`src/rtl/writeback_arbiter_if.sv`:
```
// Writeback bundle: two write requesters, the register-file write port and the operand bypass path.
// The master side is the pipeline/register file. The slave side is the arbiter.
interface writeback_arbiter_if;
    logic       a_valid;
    logic [1:0] a_addr;
    logic [7:0] a_data;
    logic       a_ready;
    logic       b_valid;
    logic [1:0] b_addr;
    logic [7:0] b_data;
    logic       b_ready;
    logic       stall;
    logic       write_enable;
    logic [1:0] write_addr;
    logic [7:0] write_data;
    logic [1:0] rd_addr;
    logic [7:0] rf_rd_data;
    logic [7:0] rd_data;
    logic       prio_b;

    modport master (
        output a_valid, a_addr, a_data, b_valid, b_addr, b_data, stall, rd_addr, rf_rd_data,
        input  a_ready, b_ready, write_enable, write_addr, write_data, rd_data, prio_b
    );

    modport slave (
        input  a_valid, a_addr, a_data, b_valid, b_addr, b_data, stall, rd_addr, rf_rd_data,
        output a_ready, b_ready, write_enable, write_addr, write_data, rd_data, prio_b
    );
endinterface

```
`src/rtl/writeback_arbiter.sv`:
```
// Round-robin arbiter: ALU (A) and load (B) writebacks share one register-file write port. A granted write appears on the port one cycle later.
// Ready is combinational and is never high without its own valid. Stall withholds all grants. An unaccepted request is not buffered.
module writeback_arbiter (
    input  logic               clk,
    input  logic               rst_n,
    writeback_arbiter_if.slave wb
);
    logic grant_a;
    logic grant_b;

    // Contention is settled by prio_b. A lone requester always wins.
    always_comb begin
        grant_a = 1'b0;
        grant_b = 1'b0;
        if (!wb.stall) begin
            grant_a = wb.a_valid && (!wb.b_valid || !wb.prio_b);
            grant_b = wb.b_valid && (!wb.a_valid ||  wb.prio_b);
        end
    end

    assign wb.a_ready = grant_a;
    assign wb.b_ready = grant_b;

    always_ff @(posedge clk or negedge rst_n) begin
        if (!rst_n) begin
            wb.write_enable <= 1'b0;
            wb.write_addr   <= 2'd0;
            wb.write_data   <= 8'd0;
            wb.prio_b       <= 1'b0;
        end else if (grant_a) begin
            wb.write_enable <= 1'b1;
            wb.write_addr   <= wb.a_addr;
            wb.write_data   <= wb.a_data;
            wb.prio_b       <= 1'b1;
        end else if (grant_b) begin
            wb.write_enable <= 1'b1;
            wb.write_addr   <= wb.b_addr;
            wb.write_data   <= wb.b_data;
            wb.prio_b       <= 1'b0;
        end else begin
            wb.write_enable <= 1'b0;
        end
    end

    // The register file has not yet absorbed the in-flight write, so forward it to the operand read.
    assign wb.rd_data = (wb.write_enable && (wb.write_addr == wb.rd_addr)) ? wb.write_data
                                                                           : wb.rf_rd_data;
endmodule

```
`src/flat_wrapper.sv`:
```
// flat-port wrapper written by rule: the top's interface ports become plain ports
module writeback_arbiter_flat 
  (clk, rst_n, wb_a_valid, wb_a_addr, wb_a_data, wb_b_valid, wb_b_addr, wb_b_data, wb_stall, wb_rd_addr, wb_rf_rd_data, wb_a_ready, wb_b_ready, wb_write_enable, wb_write_addr, wb_write_data, wb_rd_data, wb_prio_b);
  writeback_arbiter_if wb_i ();
  input  logic clk;
  input  logic rst_n;
  input wire logic [$bits(wb_i.a_valid)-1:0] wb_a_valid;
  input wire logic [$bits(wb_i.a_addr)-1:0] wb_a_addr;
  input wire logic [$bits(wb_i.a_data)-1:0] wb_a_data;
  input wire logic [$bits(wb_i.b_valid)-1:0] wb_b_valid;
  input wire logic [$bits(wb_i.b_addr)-1:0] wb_b_addr;
  input wire logic [$bits(wb_i.b_data)-1:0] wb_b_data;
  input wire logic [$bits(wb_i.stall)-1:0] wb_stall;
  input wire logic [$bits(wb_i.rd_addr)-1:0] wb_rd_addr;
  input wire logic [$bits(wb_i.rf_rd_data)-1:0] wb_rf_rd_data;
  output wire logic [$bits(wb_i.a_ready)-1:0] wb_a_ready;
  output wire logic [$bits(wb_i.b_ready)-1:0] wb_b_ready;
  output wire logic [$bits(wb_i.write_enable)-1:0] wb_write_enable;
  output wire logic [$bits(wb_i.write_addr)-1:0] wb_write_addr;
  output wire logic [$bits(wb_i.write_data)-1:0] wb_write_data;
  output wire logic [$bits(wb_i.rd_data)-1:0] wb_rd_data;
  output wire logic [$bits(wb_i.prio_b)-1:0] wb_prio_b;
  assign wb_i.a_valid = wb_a_valid;
  assign wb_i.a_addr = wb_a_addr;
  assign wb_i.a_data = wb_a_data;
  assign wb_i.b_valid = wb_b_valid;
  assign wb_i.b_addr = wb_b_addr;
  assign wb_i.b_data = wb_b_data;
  assign wb_i.stall = wb_stall;
  assign wb_i.rd_addr = wb_rd_addr;
  assign wb_i.rf_rd_data = wb_rf_rd_data;
  assign wb_a_ready = wb_i.a_ready;
  assign wb_b_ready = wb_i.b_ready;
  assign wb_write_enable = wb_i.write_enable;
  assign wb_write_addr = wb_i.write_addr;
  assign wb_write_data = wb_i.write_data;
  assign wb_rd_data = wb_i.rd_data;
  assign wb_prio_b = wb_i.prio_b;
  writeback_arbiter u_core (.clk(clk), .rst_n(rst_n), .wb(wb_i));
endmodule
```
`config.mk`:
```
export PLATFORM = asap7
export DESIGN_NAME = writeback_arbiter_flat
export DESIGN_NICKNAME = d
export VERILOG_FILES = /design/src/rtl/writeback_arbiter_if.sv /design/src/rtl/writeback_arbiter.sv /design/src/flat_wrapper.sv
export SDC_FILE = /design/constraint.sdc
export NUM_CORES = 1
export LEC_CHECK = 0
export ABC_AREA = 1
export BUFFER_PORTS_ARGS = -buffer_cell BUFx2_ASAP7_75t_R
export CORE_AREA = 1 1 9 9.2
export CORNER = BC
export DETAILED_ROUTE_END_ITERATION = 8
export DIE_AREA = 0 0 10 10.2
export GPL_TIMING_DRIVEN = 0
export PLACE_DENSITY = 0.5
export SLEW_MARGIN = 20
export SYNTH_ARGS = -nofsm -noshare
export SYNTH_HDL_FRONTEND = slang
export SYNTH_SLANG_ARGS = --single-unit
```
`constraint.sdc`:
```
# times in ps, capacitances in fF
create_clock -name clk -period 130 [get_ports clk]
set_clock_uncertainty 10 [all_clocks]
set_input_delay 19.5 -clock clk [delete_from_list [all_inputs] [get_ports clk]]
set_output_delay 19.5 -clock clk [all_outputs]
set_load 3 [all_outputs]
```
Yosys cells after proc, flatten, opt, wreduce, memory -nomap -nowiden
Cells that the tools add are included.
{"block": "word_totals", "regBits": 12, "in_bits": 35}
{"block": "classes", "n_eq_ne": 1, "muxes": 11, "n_reduce_logical": 9}
{"op": "two-way mux 8 bit", "count": 3}
{"op": "two-way mux 1 bit", "count": 6}
{"op": "two-way mux 2 bit", "count": 2}
{"op": "logical AND 1 bit", "count": 3}
{"op": "zero test 1 bit", "count": 3}
{"op": "equality test 2 bit", "count": 1}
{"op": "logical OR 1 bit", "count": 2}
{"op": "nonzero test 2 bit", "count": 1}

Logic depth before layout (Yosys ltp)
Gate-level depths: netlist (run 1).
{"block": "depth", "depth_word": 6, "ltp_mapped": 6, "mapped_depth_nobuf": 6}

Worst setup path after synthesis (run 1)
Ideal clock, no wire load.
{"block": "synth_timing", "path_type": "flip-flop to output port", "from": "reg, netlist name u_core.wb.write_addr[1]", "to": "out wb_rd_data[0]", "arrival_ps": 133.7, "required_ps": 100.5, "path_slack_ps": -33.2, "stages_incl_launch_ff": 7, "path_buffers": 0, "cell_sequence": "DFFASRHQNx1 > INVx4 > NAND2x2 > NAND2x2 > INVx4 > NAND2x2 > OAI21x1"}
{"block": "synth_between", "elab_chain_cells": 3}
{"element": "equality test 2 bit", "line": "writeback_arbiter.sv:46", "rtl": "assign wb.rd_data = (wb.write_enable && (wb.write_addr == wb.rd_addr)) ? wb.write_data"}
{"element": "logical AND 1 bit", "line": "writeback_arbiter.sv:46"}
{"element": "two-way mux 8 bit", "line": "writeback_arbiter.sv:46"}
{"element": "to (decl)", "line": "flat_wrapper.sv:21", "rtl": "output wire logic [$bits(wb_i.rd_data)-1:0] wb_rd_data;"}
No other way between the ends.

Final worst setup path (run 1)
{"block": "layout_timing", "from": "reg, netlist name u_core.wb.write_addr[1]", "to": "out wb_rd_data[7]"}
{"block": "layout_between", "elab_chain_cells": 3}
{"element": "equality test 2 bit", "line": "writeback_arbiter.sv:46"}
{"element": "logical AND 1 bit", "line": "writeback_arbiter.sv:46"}
{"element": "two-way mux 8 bit", "line": "writeback_arbiter.sv:46"}
No other way between the ends.

==> flow_metrics.py, run 1 <==
metrics = {
    "routing": {
        "routed_wirelength_um": 344,
        "wire_per_inst_um": 1.22,
        "route.vias.total": 1287,
        "detail_route.vias_per_cell": 4.55,
        "first_pass_drt_iterations": 2,
        "drcViolationCount": 0,
        "drt.antenna.violating_nets": 0,
        "drtIter0Drc": 8,
    },
    "worst_setup_path": {
        "worstRegToRegCells": 6,
        "worst_setup_path_end_kind": "primary output",
        "crit_path_max_incr_delay_ps": 54,
        "critPathMostFrequentCell": "NAND2x2_ASAP7_75t_R",
        "cp.buffers_inverters": 3,
        "cp_cell_sequence": "INVx4 > NAND2x2 > NAND2x2 > INVx4 > NAND2x2 > OAI21x1 > BUFx3",
        "cp_slowest_cell": "DFFASRHQNx1_ASAP7_75t_R",
        "r2r_setup_slack_ps": -22,
        "critical_path_cell_count": 7,
        "reg2reg_from": "u_core.wb.prio_b",
        "worst_r2r_endpoint": "u_core.wb.write_data[6]",
        "cp_top_family": "flip-flops",
        "path_max_fanout": 8,
        "worst_setup_path_startpoint": "u_core.wb.write_addr[1]",
        "crit_required_ps": 101,
        "worst-endpoint-arrival_ps": 170,
        "worst_setup_path_endpoint": "wb_rd_data[7]",
        "worst_setup_path_start_kind": "register",
        "worstSetupPathType": "reg2out",
    },
    "clock_tree": {
        "cts-buffers-inserted": 3,
        "cts-root-buf": "BUFx2_ASAP7_75t_R",
        "clock-sinks": 12,
        "clock_path_buffers": 2,
        "tritoncts": "built",
        "ctsHtreeMaxLevel": 1,
        "path_clk_slew_ps": 14,
        "worstSkewPairLatency_ps": 28,
    },
    "global_route": {
        "pin_count_of_the_biggest_net_entering_global_routing": 13,
        "global_route.overflow_total": 0,
        "vias_in_the_first_global_route": 1386,
        "global_route_wire_length_before_repair_um": 580,
        "grt_usage_pct": 4.39,
    },
    "synth": {
        "avgSynthCellArea_um2": 0.123,
        "synth_top_cells_by_area": "DFFASRHQNx1_ASAP7_75t_R 29%, OAI21x1_ASAP7_75t_R 27%, NAND2x1_ASAP7_75t_R 12%",
        "synth.ff_latch_count": 12,
        "synth_compound_area_share_pct": 30.0,
        "synth_top_area_cell": "DFFASRHQNx1_ASAP7_75t_R",
        "sequential_share_of_the_synthesized_area_pct": 29.5,
        "synthesis.instances": 125,
        "post_synth_and_or_nand_nor_area_fraction_pct": 26.3,
        "xor_and_xnor_area_share_after_synthesis_pct": 1.04,
        "post_synth_num_cell_types": 18,
        "synthAdderAreaFrac_pct": 0,
        "mappedNetlistArea_um2": 15.4,
        "yosys_warnings": 1,
        "synth_comb_area_leader": "compound AO/OA/AOI/OAI gates",
        "top_cell_type_s_share_of_synthesized_area_pct": 29.5,
    },
    "floorplanning": {
        "placeableCoreArea_um2": 64.3,
        "ioPinCount": 57,
        "initial_core_util_pct": 24.0,
        "die_height_um": 10.2,
        "row_count": 30,
        "dieArea_um2": 102,
        "chipWidth_um": 10,
    },
    "timing": {
        "finalCritPeriodShare_pct": 153,
        "rsz0062_at_grt": "yes",
        "slew_headroom_pct": 88.4,
        "final-setup-viol-count": 31,
        "finalWorstPathRequiredPeriod_ps": 199,
        "worst_margin_pin_slew_ps": 37.1,
        "final_critical_path_setup_slack_ps": -69.5,
        "hold_viol": 0,
        "max_freq_mhz": 5010,
        "maxSlewViolCount": 0,
    },
    "run": {
        "number_of_maximum_capacitance_constraint_violations": 0,
    },
    "hold_path": {
        "hold_path_class": "in2async",
    },
    "power_and_ir_drop": {
        "total_power_uw": 548,
        "power_per_cell_area_nw_per_um2": 21700,
        "vdd_drop_max_mv": 2.97,
        "p_leak_nw": 12.7,
    },
    "layout": {
        "most_common_cell_after_layout_fill_and_taps_aside": "BUFx2_ASAP7_75t_R",
        "final_core_util_pct": 39.3,
        "syn_to_final_growth_pct": 64.0,
        "final_cell_area_um2": 25.3,
        "fin_nets": 260,
        "final_cell_mix": "49 x BUFx2_ASAP7_75t_R, 36 x OAI21x1_ASAP7_75t_R, 32 x BUFx3_ASAP7_75t_R",
        "layout-drive-gt1-share_pct": 47.1,
        "n_antenna_cell": 0,
    },
    "placed_design": {
        "post_dp_cell_area_um2": 21.9,
        "dp.final_hpwl_um": 305,
        "port-buffer-count": 56,
        "gp_routability_congestion": 0.493,
    },
    "run_status": {
        "outcome": "finished, violations left",
        "failed_checks": "setup timing",
    },
}
==> sequential cells by signal (all words and copies together) (netlist names) <==
signal / flops
u_core.wb.write_addr: 2
u_core.wb.prio_b: 1
u_core.wb.write_data: 8
u_core.wb.write_enable: 1
==> worst min path at each step <==
stage | end | cells after the start
floorplan | u_core.wb.prio_b | 0
global placement | u_core.wb.write_addr[1] | 1
detailed placement | u_core.wb.write_addr[1] | 1
CTS | u_core.wb.write_addr[1] | 3
global route | u_core.wb.write_addr[1] | 3
finish | u_core.wb.write_addr[1] | 3
==> logic make-up after synthesis <==
group	after synthesis
xor+xnor	1
simple gates	36
compound gates	40
other cells	1
buf+inv	35
flops	12
==> final cells by class <==
type / count / area [um2]
inverters: 29 / 1.46
well taps: 60 / 1.75
plain buffers: 6 / 0.787
tie cells: 12 / 0.525
multi-input cells: 77 / 8.84
flip-flops and latches: 12 / 4.55
fillers: 352 / 39.0
repair buffers: 84 / 7.17
clock buffers: 3 / 0.219
==> worst reg2reg max path: stages, from the launching register on <==
cell                     delay (ps)
DFFASRHQNx1_ASAP7_75t_R          49
NOR2x1_ASAP7_75t_R               18
BUFx6f_ASAP7_75t_R               18
BUFx6f_ASAP7_75t_R               16
OAI21x1_ASAP7_75t_R              10
NAND2x1_ASAP7_75t_R              10
OAI21x1_ASAP7_75t_R               9
==> per-stage QoR <==
stage / instances / setup WS [ps] / hold slack (ps) / TNS (ps)
finish: 283 / -69.5 / 2.59 / -880
global route: 283 / -77.8 / 3.46 / -1053
detailed placement: 252 / -50.8 / 13.7 / -489
floorplan: 136 / -32.5 / -7.40 / -275
global placement: 252 / -50.5 / 13.8 / -494
CTS: 282 / -69.8 / 3.21 / -839
==> report_power, final <==
| part | internal [mW] | leakage [nW] | switching (mW) |
|---|---|---|---|
| logic | 0.157 | 11.2 | 0.168 |
| registers | 0.136 | 1.39 | 0.0165 |
| clock network | 0.0312 | 0.130 | 0.0394 |
==> repair_timing <==
| item | in CTS | in global routing |
|---|---|---|
| setup endpoints to repair | 32 | 32 |
| endpoints found under the hold margin | 22 | 0 |
| hold buffers | 12 | 0 |
| setup buffers | 14 | 2 |
| gates cloned | 1 | 0 |
| gates resized for setup | 26 | 6 |
| pin swaps | 8 | 5 |
==> metal layers <==
layer | track usage [%] | routed length [um] | vias to the layer above
M7 | 0 | 0 | -
M5 | 2.40 | 28 | 0
M6 | 0 | 0 | 0
M4 | 1.16 | 26 | 34
M1 | - | - | 574
M2 | 9.40 | 132 | 618
M3 | 8.49 | 156 | 61
==> Yosys cell counts, drive strengths merged <==
library cell	number
XNOR2	1
OAI21	36
NOR2	2
NOR3	10
OA21	1
AOI21	1
INV	29
AO21	1
BUF	6
NAND2	24
DFFASRHQN	12
OA211	1
TIEHI	1
Power figures use the tool's default switching activity.
==> run 2: changes to the inputs <==
==> constraint.sdc (replaced) <==
# times in ps, capacitances in fF
create_clock -name clk -period 130 [get_ports clk]
set_clock_uncertainty 10 [all_clocks]
set_input_delay 0 -clock clk [delete_from_list [all_inputs] [get_ports clk]]
set_output_delay 0 -clock clk [all_outputs]
set_load 3 [all_outputs]
==> run 2 against run 1 <==
Net effect:
- the run still ends with setup timing unresolved
- power down 1.1%
- sequential share of layout area down 1.1 points
- flip-flop and latch count unchanged
- die area unchanged
- global-route usage up 0.42 points
- maximum frequency up 11%
- routed wire length up 11%
- final area up 6.5%
- clock power about the same
- sequential power about the same
==> flow_metrics.py, run 2 (synthesis results as in run 1) <==
metrics = {
    "routing": {
        "m2_routed_wirelength_after_detailed_routing_um": 135,
        "route.vias.total": 1447,
        "drcViolationCount": 0,
        "dr_wl_m4_um": 29,
        "drt.antenna.violating_nets": 0,
        "first_pass_drt_iterations": 2,
        "m3_length_um": 186,
        "detail_route.vias_per_cell": 4.65,
        "routed_wirelength_um": 381,
        "drtIter0Drc": 10,
        "wire_per_inst_um": 1.23,
    },
    "timing": {
        "finalWorstPathRequiredPeriod_ps": 180,
        "max_freq_mhz": 5560,
        "finalCritPeriodShare_pct": 138,
        "slew_headroom_pct": 88.3,
        "final_critical_path_setup_slack_ps": -49.8,
        "maxSlewViolCount": 0,
        "rsz0062_at_grt": "yes",
        "final-setup-viol-count": 22,
        "hold_viol": 0,
        "worst_margin_pin_slew_ps": 37.5,
    },
    "layout": {
        "largest_register_ffs": 8,
        "multi_input_area_um2": 8.89,
        "final_cell_mix": "96 x BUFx2_ASAP7_75t_R, 36 x OAI21x1_ASAP7_75t_R, 24 x INVx1_ASAP7_75t_R",
        "regMostFlops": "u_core.wb.write_data",
        "nFillCells": 343,
        "registers_with_the_highest_flip_flop_counts": "u_core.wb.write_data: 8 flops, u_core.wb.write_addr: 2 flops",
        "n_antenna_cell": 0,
        "most_common_cell_after_layout_fill_and_taps_aside": "BUFx2_ASAP7_75t_R",
        "syn_to_final_growth_pct": 74.6,
        "layoutNonFillerInstCount": 311,
        "fin_nets": 288,
        "layout-drive-gt1-share_pct": 53.0,
        "ff_latch_area_um2": 4.55,
    },
    "clock_tree": {
        "clock_path_buffers": 2,
        "clock-sinks": 12,
        "cts-buffers-inserted": 3,
        "path_clk_slew_ps": 14,
        "ctsHtreeMaxLevel": 1,
        "worstSkewPairLatency_ps": 28,
        "cts-root-buf": "BUFx2_ASAP7_75t_R",
        "tritoncts": "built",
    },
    "global_route": {
        "vias_in_the_first_global_route": 1524,
        "pin_count_of_the_biggest_net_entering_global_routing": 13,
        "global_route_wire_length_before_repair_um": 636,
        "grt_usage_pct": 4.81,
        "global_route.overflow_total": 0,
    },
    "worst_setup_path": {
        "cp_slowest_cell": "DFFASRHQNx1_ASAP7_75t_R",
        "cp_cell_sequence": "INVx4 > NAND2x2 > NAND2x2 > INVx4 > NAND2x2 > OAI21x1 > BUFx3",
        "reg2reg_from": "u_core.wb.prio_b",
        "critical_path_cell_count": 7,
        "worst_setup_path_start_kind": "register",
        "crit_required_ps": 120,
        "worstSetupPathType": "reg2out",
        "worst_setup_path_end_kind": "primary output",
        "path_max_fanout": 8,
        "worst_setup_path_startpoint": "u_core.wb.write_addr[1]",
        "worst-endpoint-arrival_ps": 170,
        "crit_path_max_incr_delay_ps": 53,
        "critPathMostFrequentCell": "NAND2x2_ASAP7_75t_R",
        "cp_top_family": "flip-flops",
        "worstRegToRegCells": 4,
        "cp.buffers_inverters": 3,
    },
    "placed_design": {
        "dp.cells": 252,
        "post-place-ws_ps": -31.3,
        "port-buffer-count": 56,
        "gp_routability_congestion": 0.493,
        "dp.final_hpwl_um": 305,
    },
    "hold_path": {
        "hold_path_class": "in2reg",
        "hp-start": "wb_a_data[0]",
        "worstHoldPathCells": 5,
    },
    "floorplanning": {
        "die_height_um": 10.2,
        "dieArea_um2": 102,
        "row_count": 30,
        "initial_core_util_pct": 24.0,
        "chipWidth_um": 10,
        "ioPinCount": 57,
        "placeableCoreArea_um2": 64.3,
    },
    "run_status": {
        "failed_checks": "setup timing",
        "outcome": "finished, violations left",
    },
    "power_and_ir_drop": {
        "power_per_cell_area_nw_per_um2": 20100,
        "vdd_drop_max_mv": 2.89,
        "p_leak_nw": 13.3,
    },
    "run": {
        "number_of_maximum_capacitance_constraint_violations": 0,
    },
}
## run 2: cell count changes in the layout (fill, tap and decap cells not counted), sizes merged
cell / previous run / this run
BUF: 93 / 121
## run 2: metrics by stage
step	setup TNS, ps	cell area (um2)	power (mW)	utilization, %	hold WS (ps)
floorplan	-119	16.0	0.331	-	-26.9
global placement	-338	21.9	0.409	34.0	-5.71
detailed placement	-333	21.9	0.409	34.0	-5.85
CTS	-551	26.6	0.536	41.3	0.103
global route	-640	26.9	0.566	41.9	0.368
finish	-513	26.9	0.542	41.9	0.563
## run 2: report_power, final
group	switching, mW	internal (mW)	total (mW)	leakage, nW
Sequential	0.0167	0.136	0.153	1.39
Clock	0.0392	0.0312	0.0704	0.130
Combinational	0.170	0.149	0.319	11.8
## run 2: per-layer routing
layer / GRT usage (%) / vias to the layer above / share of wire [%]
M7: 0 / - / 0
M6: 0 / 0 / 0
M5: 2.53 / 0 / 7.9
M4: 1.20 / 34 / 7.6
M3: 10.2 / 71 / 49
M2: 9.44 / 712 / 35
M1: - / 630 / -
## run 2: path summary, 6_finish.rpt
check / to / slack (ps)
setup reg to reg: u_core.wb.write_addr[1] / -11
hold / removal: u_core.wb.write_data[0] / 0.6
max in group asynchronous: u_core.wb.prio_b / 89
hold reg to reg: u_core.wb.write_addr[0] / 46
min in group asynchronous: u_core.wb.write_enable / 9
setup / recovery: wb_rd_data[3] / -50
## run 2: worst reg2reg max path, delay by kind of cell (launching register included)
kind,cells,stage delay (ps)
and+or+nand+nor,2,33
AOI/OAI and AO/OA,1,11
DFF,1,51
buffers and inverters,1,23
## run 2: repair_timing
action,CTS,global route
cloned,1,0
gates resized for setup,13,9
endpoints found under the setup margin,20,21
hold endpoints to repair,23,0
pin swaps,6,2
setup buffers,5,2
hold buffers,49,0
## run 2: cell type report
cell class / count / share of cell area (%)
Timing Repair Buffer: 112 / 33.0
Sequential cell: 12 / 16.9
Multi-Input combinational cell: 77 / 33.0
Clock buffer: 3 / 0.812
Tap cell: 60 / 6.50
Tie cell: 12 / 1.95
Inverter: 29 / 5.36
Buffer: 6 / 2.49
==> run 3: changes to the inputs <==
ABC_AREA = unset   (was 1)
CORE_AREA = 1 1 8.5 8.7   (was 1 1 9 9.2)
DIE_AREA = 0 0 9.5 9.7   (was 0 0 10 10.2)
PLACE_DENSITY = 0.51   (was 0.5)
==> run 3 against run 2 <==
Net effect:
- the run still ends with setup timing unresolved
- synthesized cell count decreased by 19%
- non-clock buffer count fell by 2
- cell count shrank 9.3%
- clock-buffer cell count is 1 higher
- core utilization increased by 4.5 points
- final area decreased by 2.9%
- routed wire length fell by 2.1%
- worst setup slack worse by 16 ps
- maximum frequency down 8.1%
- sequential share of layout area grew 0.51 points
- flip-flop and latch count stayed put
- critical path type unchanged
- largest cell class unchanged
- highest routed layer unchanged
==> flow_metrics.py, run 3 <==
metrics = {
    "synth": {
        "synth_top_area_cell": "DFFASRHQNx1_ASAP7_75t_R",
        "synthesis.instances": 101,
        "post_synth_num_cell_types": 19,
        "leading_post_synthesis_cells_by_instance_count": "21 x AND2x2_ASAP7_75t_R, 15 x INVx1_ASAP7_75t_R, 12 x DFFASRHQNx1_ASAP7_75t_R, 10 x NAND2x1_ASAP7_75t_R, 10 x OA31x2_ASAP7_75t_R",
        "yosys_warnings": 1,
        "mappedNetlistArea_um2": 13.7,
        "synth_top_cells_by_area": "DFFASRHQNx1_ASAP7_75t_R 33%, OA31x2_ASAP7_75t_R 16%, AND2x2_ASAP7_75t_R 13%",
        "yosys.cell_count.top_type": "AND2x2_ASAP7_75t_R",
        "top_cell_type_s_share_of_synthesized_area_pct": 33.3,
        "sequential_share_of_the_synthesized_area_pct": 33.3,
        "postSynth.topFlopCell": "DFFASRHQNx1_ASAP7_75t_R",
        "synth.ff_latch_count": 12,
        "avgSynthCellArea_um2": 0.135,
        "synth-async-reset-ratio_pct": 100,
    },
    "run": {
        "number_of_maximum_capacitance_constraint_violations": 0,
    },
    "worst_setup_path": {
        "r2r_setup_slack_ps": -34,
        "path_max_fanout": 10,
        "worst-endpoint-arrival_ps": 186,
        "worstSetupPathType": "reg2out",
        "worst_setup_path_end_kind": "primary output",
        "worstRegToRegCells": 5,
        "worst_r2r_endpoint": "u_core.wb.write_addr[1]",
        "crit_required_ps": 120,
        "reg2reg_from": "u_core.wb.prio_b",
        "worst_setup_path_start_kind": "register",
    },
    "routing": {
        "route.vias.total": 1309,
        "drtIter0Drc": 8,
        "wire_per_inst_um": 1.32,
        "first_pass_drt_iterations": 4,
        "routed_wirelength_um": 373,
        "drt.antenna.violating_nets": 0,
        "detail_route.vias_per_cell": 4.64,
        "drcViolationCount": 0,
    },
    "layout": {
        "syn_to_final_growth_pct": 91.4,
        "largest_register_ffs": 8,
        "fin_nets": 262,
        "registers_with_the_highest_flip_flop_counts": "u_core.wb.write_data: 8 flops, u_core.wb.write_addr: 2 flops",
        "n_antenna_cell": 0,
        "nFillCells": 308,
        "layout-drive-gt1-share_pct": 73.5,
        "ff_latch_area_um2": 4.55,
        "multi_input_area_um2": 8.11,
        "final_cell_mix": "95 x BUFx2_ASAP7_75t_R, 19 x BUFx6f_ASAP7_75t_R, 13 x INVx1_ASAP7_75t_R",
        "final_core_util_pct": 46.4,
        "most_common_cell_after_layout_fill_and_taps_aside": "BUFx2_ASAP7_75t_R",
        "regMostFlops": "u_core.wb.write_data",
    },
    "clock_tree": {
        "cts-buffers-inserted": 3,
        "worstSkewPairLatency_ps": 30,
        "ctsHtreeMaxLevel": 1,
        "tritoncts": "built",
        "cts-root-buf": "BUFx2_ASAP7_75t_R",
        "clock_path_buffers": 2,
        "clock-sinks": 12,
        "path_clk_slew_ps": 17,
    },
    "timing": {
        "hold_viol": 0,
        "finalWorstPathRequiredPeriod_ps": 196,
        "maxSlewViolCount": 0,
        "totalNegativeSetupSlack_ps": -889,
        "rsz0062_at_grt": "yes",
        "worst_margin_pin_slew_ps": 39.6,
        "finalCritPeriodShare_pct": 150,
        "slew_headroom_pct": 87.6,
        "final-setup-viol-count": 20,
        "worst_hold_slack_ps": 4.72,
        "final_critical_path_setup_slack_ps": -65.5,
        "max_freq_mhz": 5110,
    },
    "floorplanning": {
        "ioPinCount": 57,
        "die_height_um": 9.70,
        "dieArea_um2": 92.2,
        "chipWidth_um": 9.50,
        "row_count": 28,
        "placeableCoreArea_um2": 56.3,
        "initial_core_util_pct": 24.2,
    },
    "placed_design": {
        "port-buffer-count": 56,
        "gp_routability_congestion": 0.486,
        "dp.final_hpwl_um": 272,
        "post-place-ws_ps": -42.5,
    },
    "global_route": {
        "grt_usage_pct": 5.23,
        "global_route_wire_length_before_repair_um": 608,
        "global_route.overflow_total": 0,
        "pin_count_of_the_biggest_net_entering_global_routing": 13,
        "vias_in_the_first_global_route": 1421,
    },
    "hold_path": {
        "hold_path_class": "in2reg",
        "worst_hold_path.endpoint": "u_core.wb.prio_b",
        "worstHoldPathCells": 5,
        "hp-start": "wb_stall",
    },
    "power_and_ir_drop": {
        "p_leak_nw": 15.8,
        "vdd_drop_max_mv": 6.03,
        "total_power_uw": 600,
        "power_per_cell_area_nw_per_um2": 22900,
    },
    "run_status": {
        "failed_checks": "setup timing",
        "outcome": "finished, violations left",
    },
}
==> run 3: changes by cell type in the layout (fill, tap and decap cells not counted), sizes merged, moves of 6 or more <==
| cell | previous run | this run |
|---|---|---|
| NAND2 | 24 | 10 |
| AO21 | 1 | 10 |
| NOR3 | 10 | 0 |
| OAI21 | 36 | 0 |
| AND2 | 0 | 21 |
| OA31 | 0 | 10 |
| NOR2 | 2 | 8 |
| INV | 29 | 17 |
==> run 3: metal layers <==
layer / vias up / GRT usage, % / share of wire [%] / wire (um)
M7: - / 0 / 0 / 0
M6: 0 / 0 / 0 / 0
M5: 0 / 2.43 / 5.9 / 22
M4: 24 / 2.84 / 10 / 39
M3: 69 / 10.9 / 48 / 180
M2: 668 / 9.29 / 35 / 130
M1: 548 / - / - / -
==> run 3: logic make-up after synthesis <==
kind of cell           count (synthesis)  synth area share [%]
AND/OR/NAND/NOR                       41                  26.3
buffers and inverters                 23                  11.7
AO/OA/AOI/OAI                         22                  25.8
flip-flops                            12                  33.3
XOR/XNOR                               2                  2.56
other                                  1                 0.320
==> run 3: how the worst max path moves through the flow <==
| stage | from | to | slack [ps] | cells past startpoint |
|---|---|---|---|---|
| final | u_core.wb.write_addr[1] | wb_rd_data[5] | -66 | 7 |
| after global placement | u_core.wb.write_addr[0] | wb_rd_data[5] | -42 | 7 |
| after global routing | u_core.wb.write_addr[1] | wb_rd_data[5] | -71 | 7 |
| after CTS | u_core.wb.write_addr[1] | wb_rd_data[7] | -65 | 7 |
| after floorplan | u_core.wb.prio_b | u_core.wb.write_addr[1] | -28 | 6 |
| after detailed placement | u_core.wb.write_addr[0] | wb_rd_data[5] | -43 | 7 |
==> run 3: layout make-up <==
cell class / instances / share of cell area, %
timing repair buffer: 110 / 35.3
multi-input combinational: 65 / 31.0
sequential: 12 / 17.4
tap: 56 / 6.25
buffer: 6 / 3.29
inverter: 17 / 3.23
tie: 12 / 2.01
clock buffer: 4 / 1.51
==> run 3: critical path: stages (launching register included) <==
cell and delay (ps):
DFFASRHQNx1_ASAP7_75t_R 50, XNOR2x1_ASAP7_75t_R 19, OR3x1_ASAP7_75t_R 22, BUFx6f_ASAP7_75t_R 15
BUFx12f_ASAP7_75t_R 14, NOR2x1_ASAP7_75t_R 7, AO21x2_ASAP7_75t_R 14, BUFx6f_ASAP7_75t_R 12
==> run 3: what timing repair did <==
| item | 4_1_cts | 5_1_grt |
|---|---|---|
| setup buffers | 5 | 1 |
| hold buffers | 48 | 0 |
| gates cloned | 1 | 0 |
| gates resized for setup | 37 | 7 |
| endpoints found under the hold margin | 23 | 0 |
| endpoints found under the setup margin | 20 | 23 |
| pin swaps | 5 | 1 |
==> run 3: power by group <==
part           total [mW]  switching [mW]  internal, mW
clock network       0.112          0.0465        0.0654
registers           0.169          0.0239         0.145
logic               0.319           0.127         0.192
==> run 3: metrics by stage <==
| stage | cells | instance area, um2 |
|---|---|---|
| after global placement | 224 | 20.0 |
| after detailed placement | 224 | 20.0 |
| after floorplan | 112 | 14.3 |
| after CTS | 282 | 25.9 |
| after global routing | 282 | 26.1 |
| final | 282 | 26.1 |
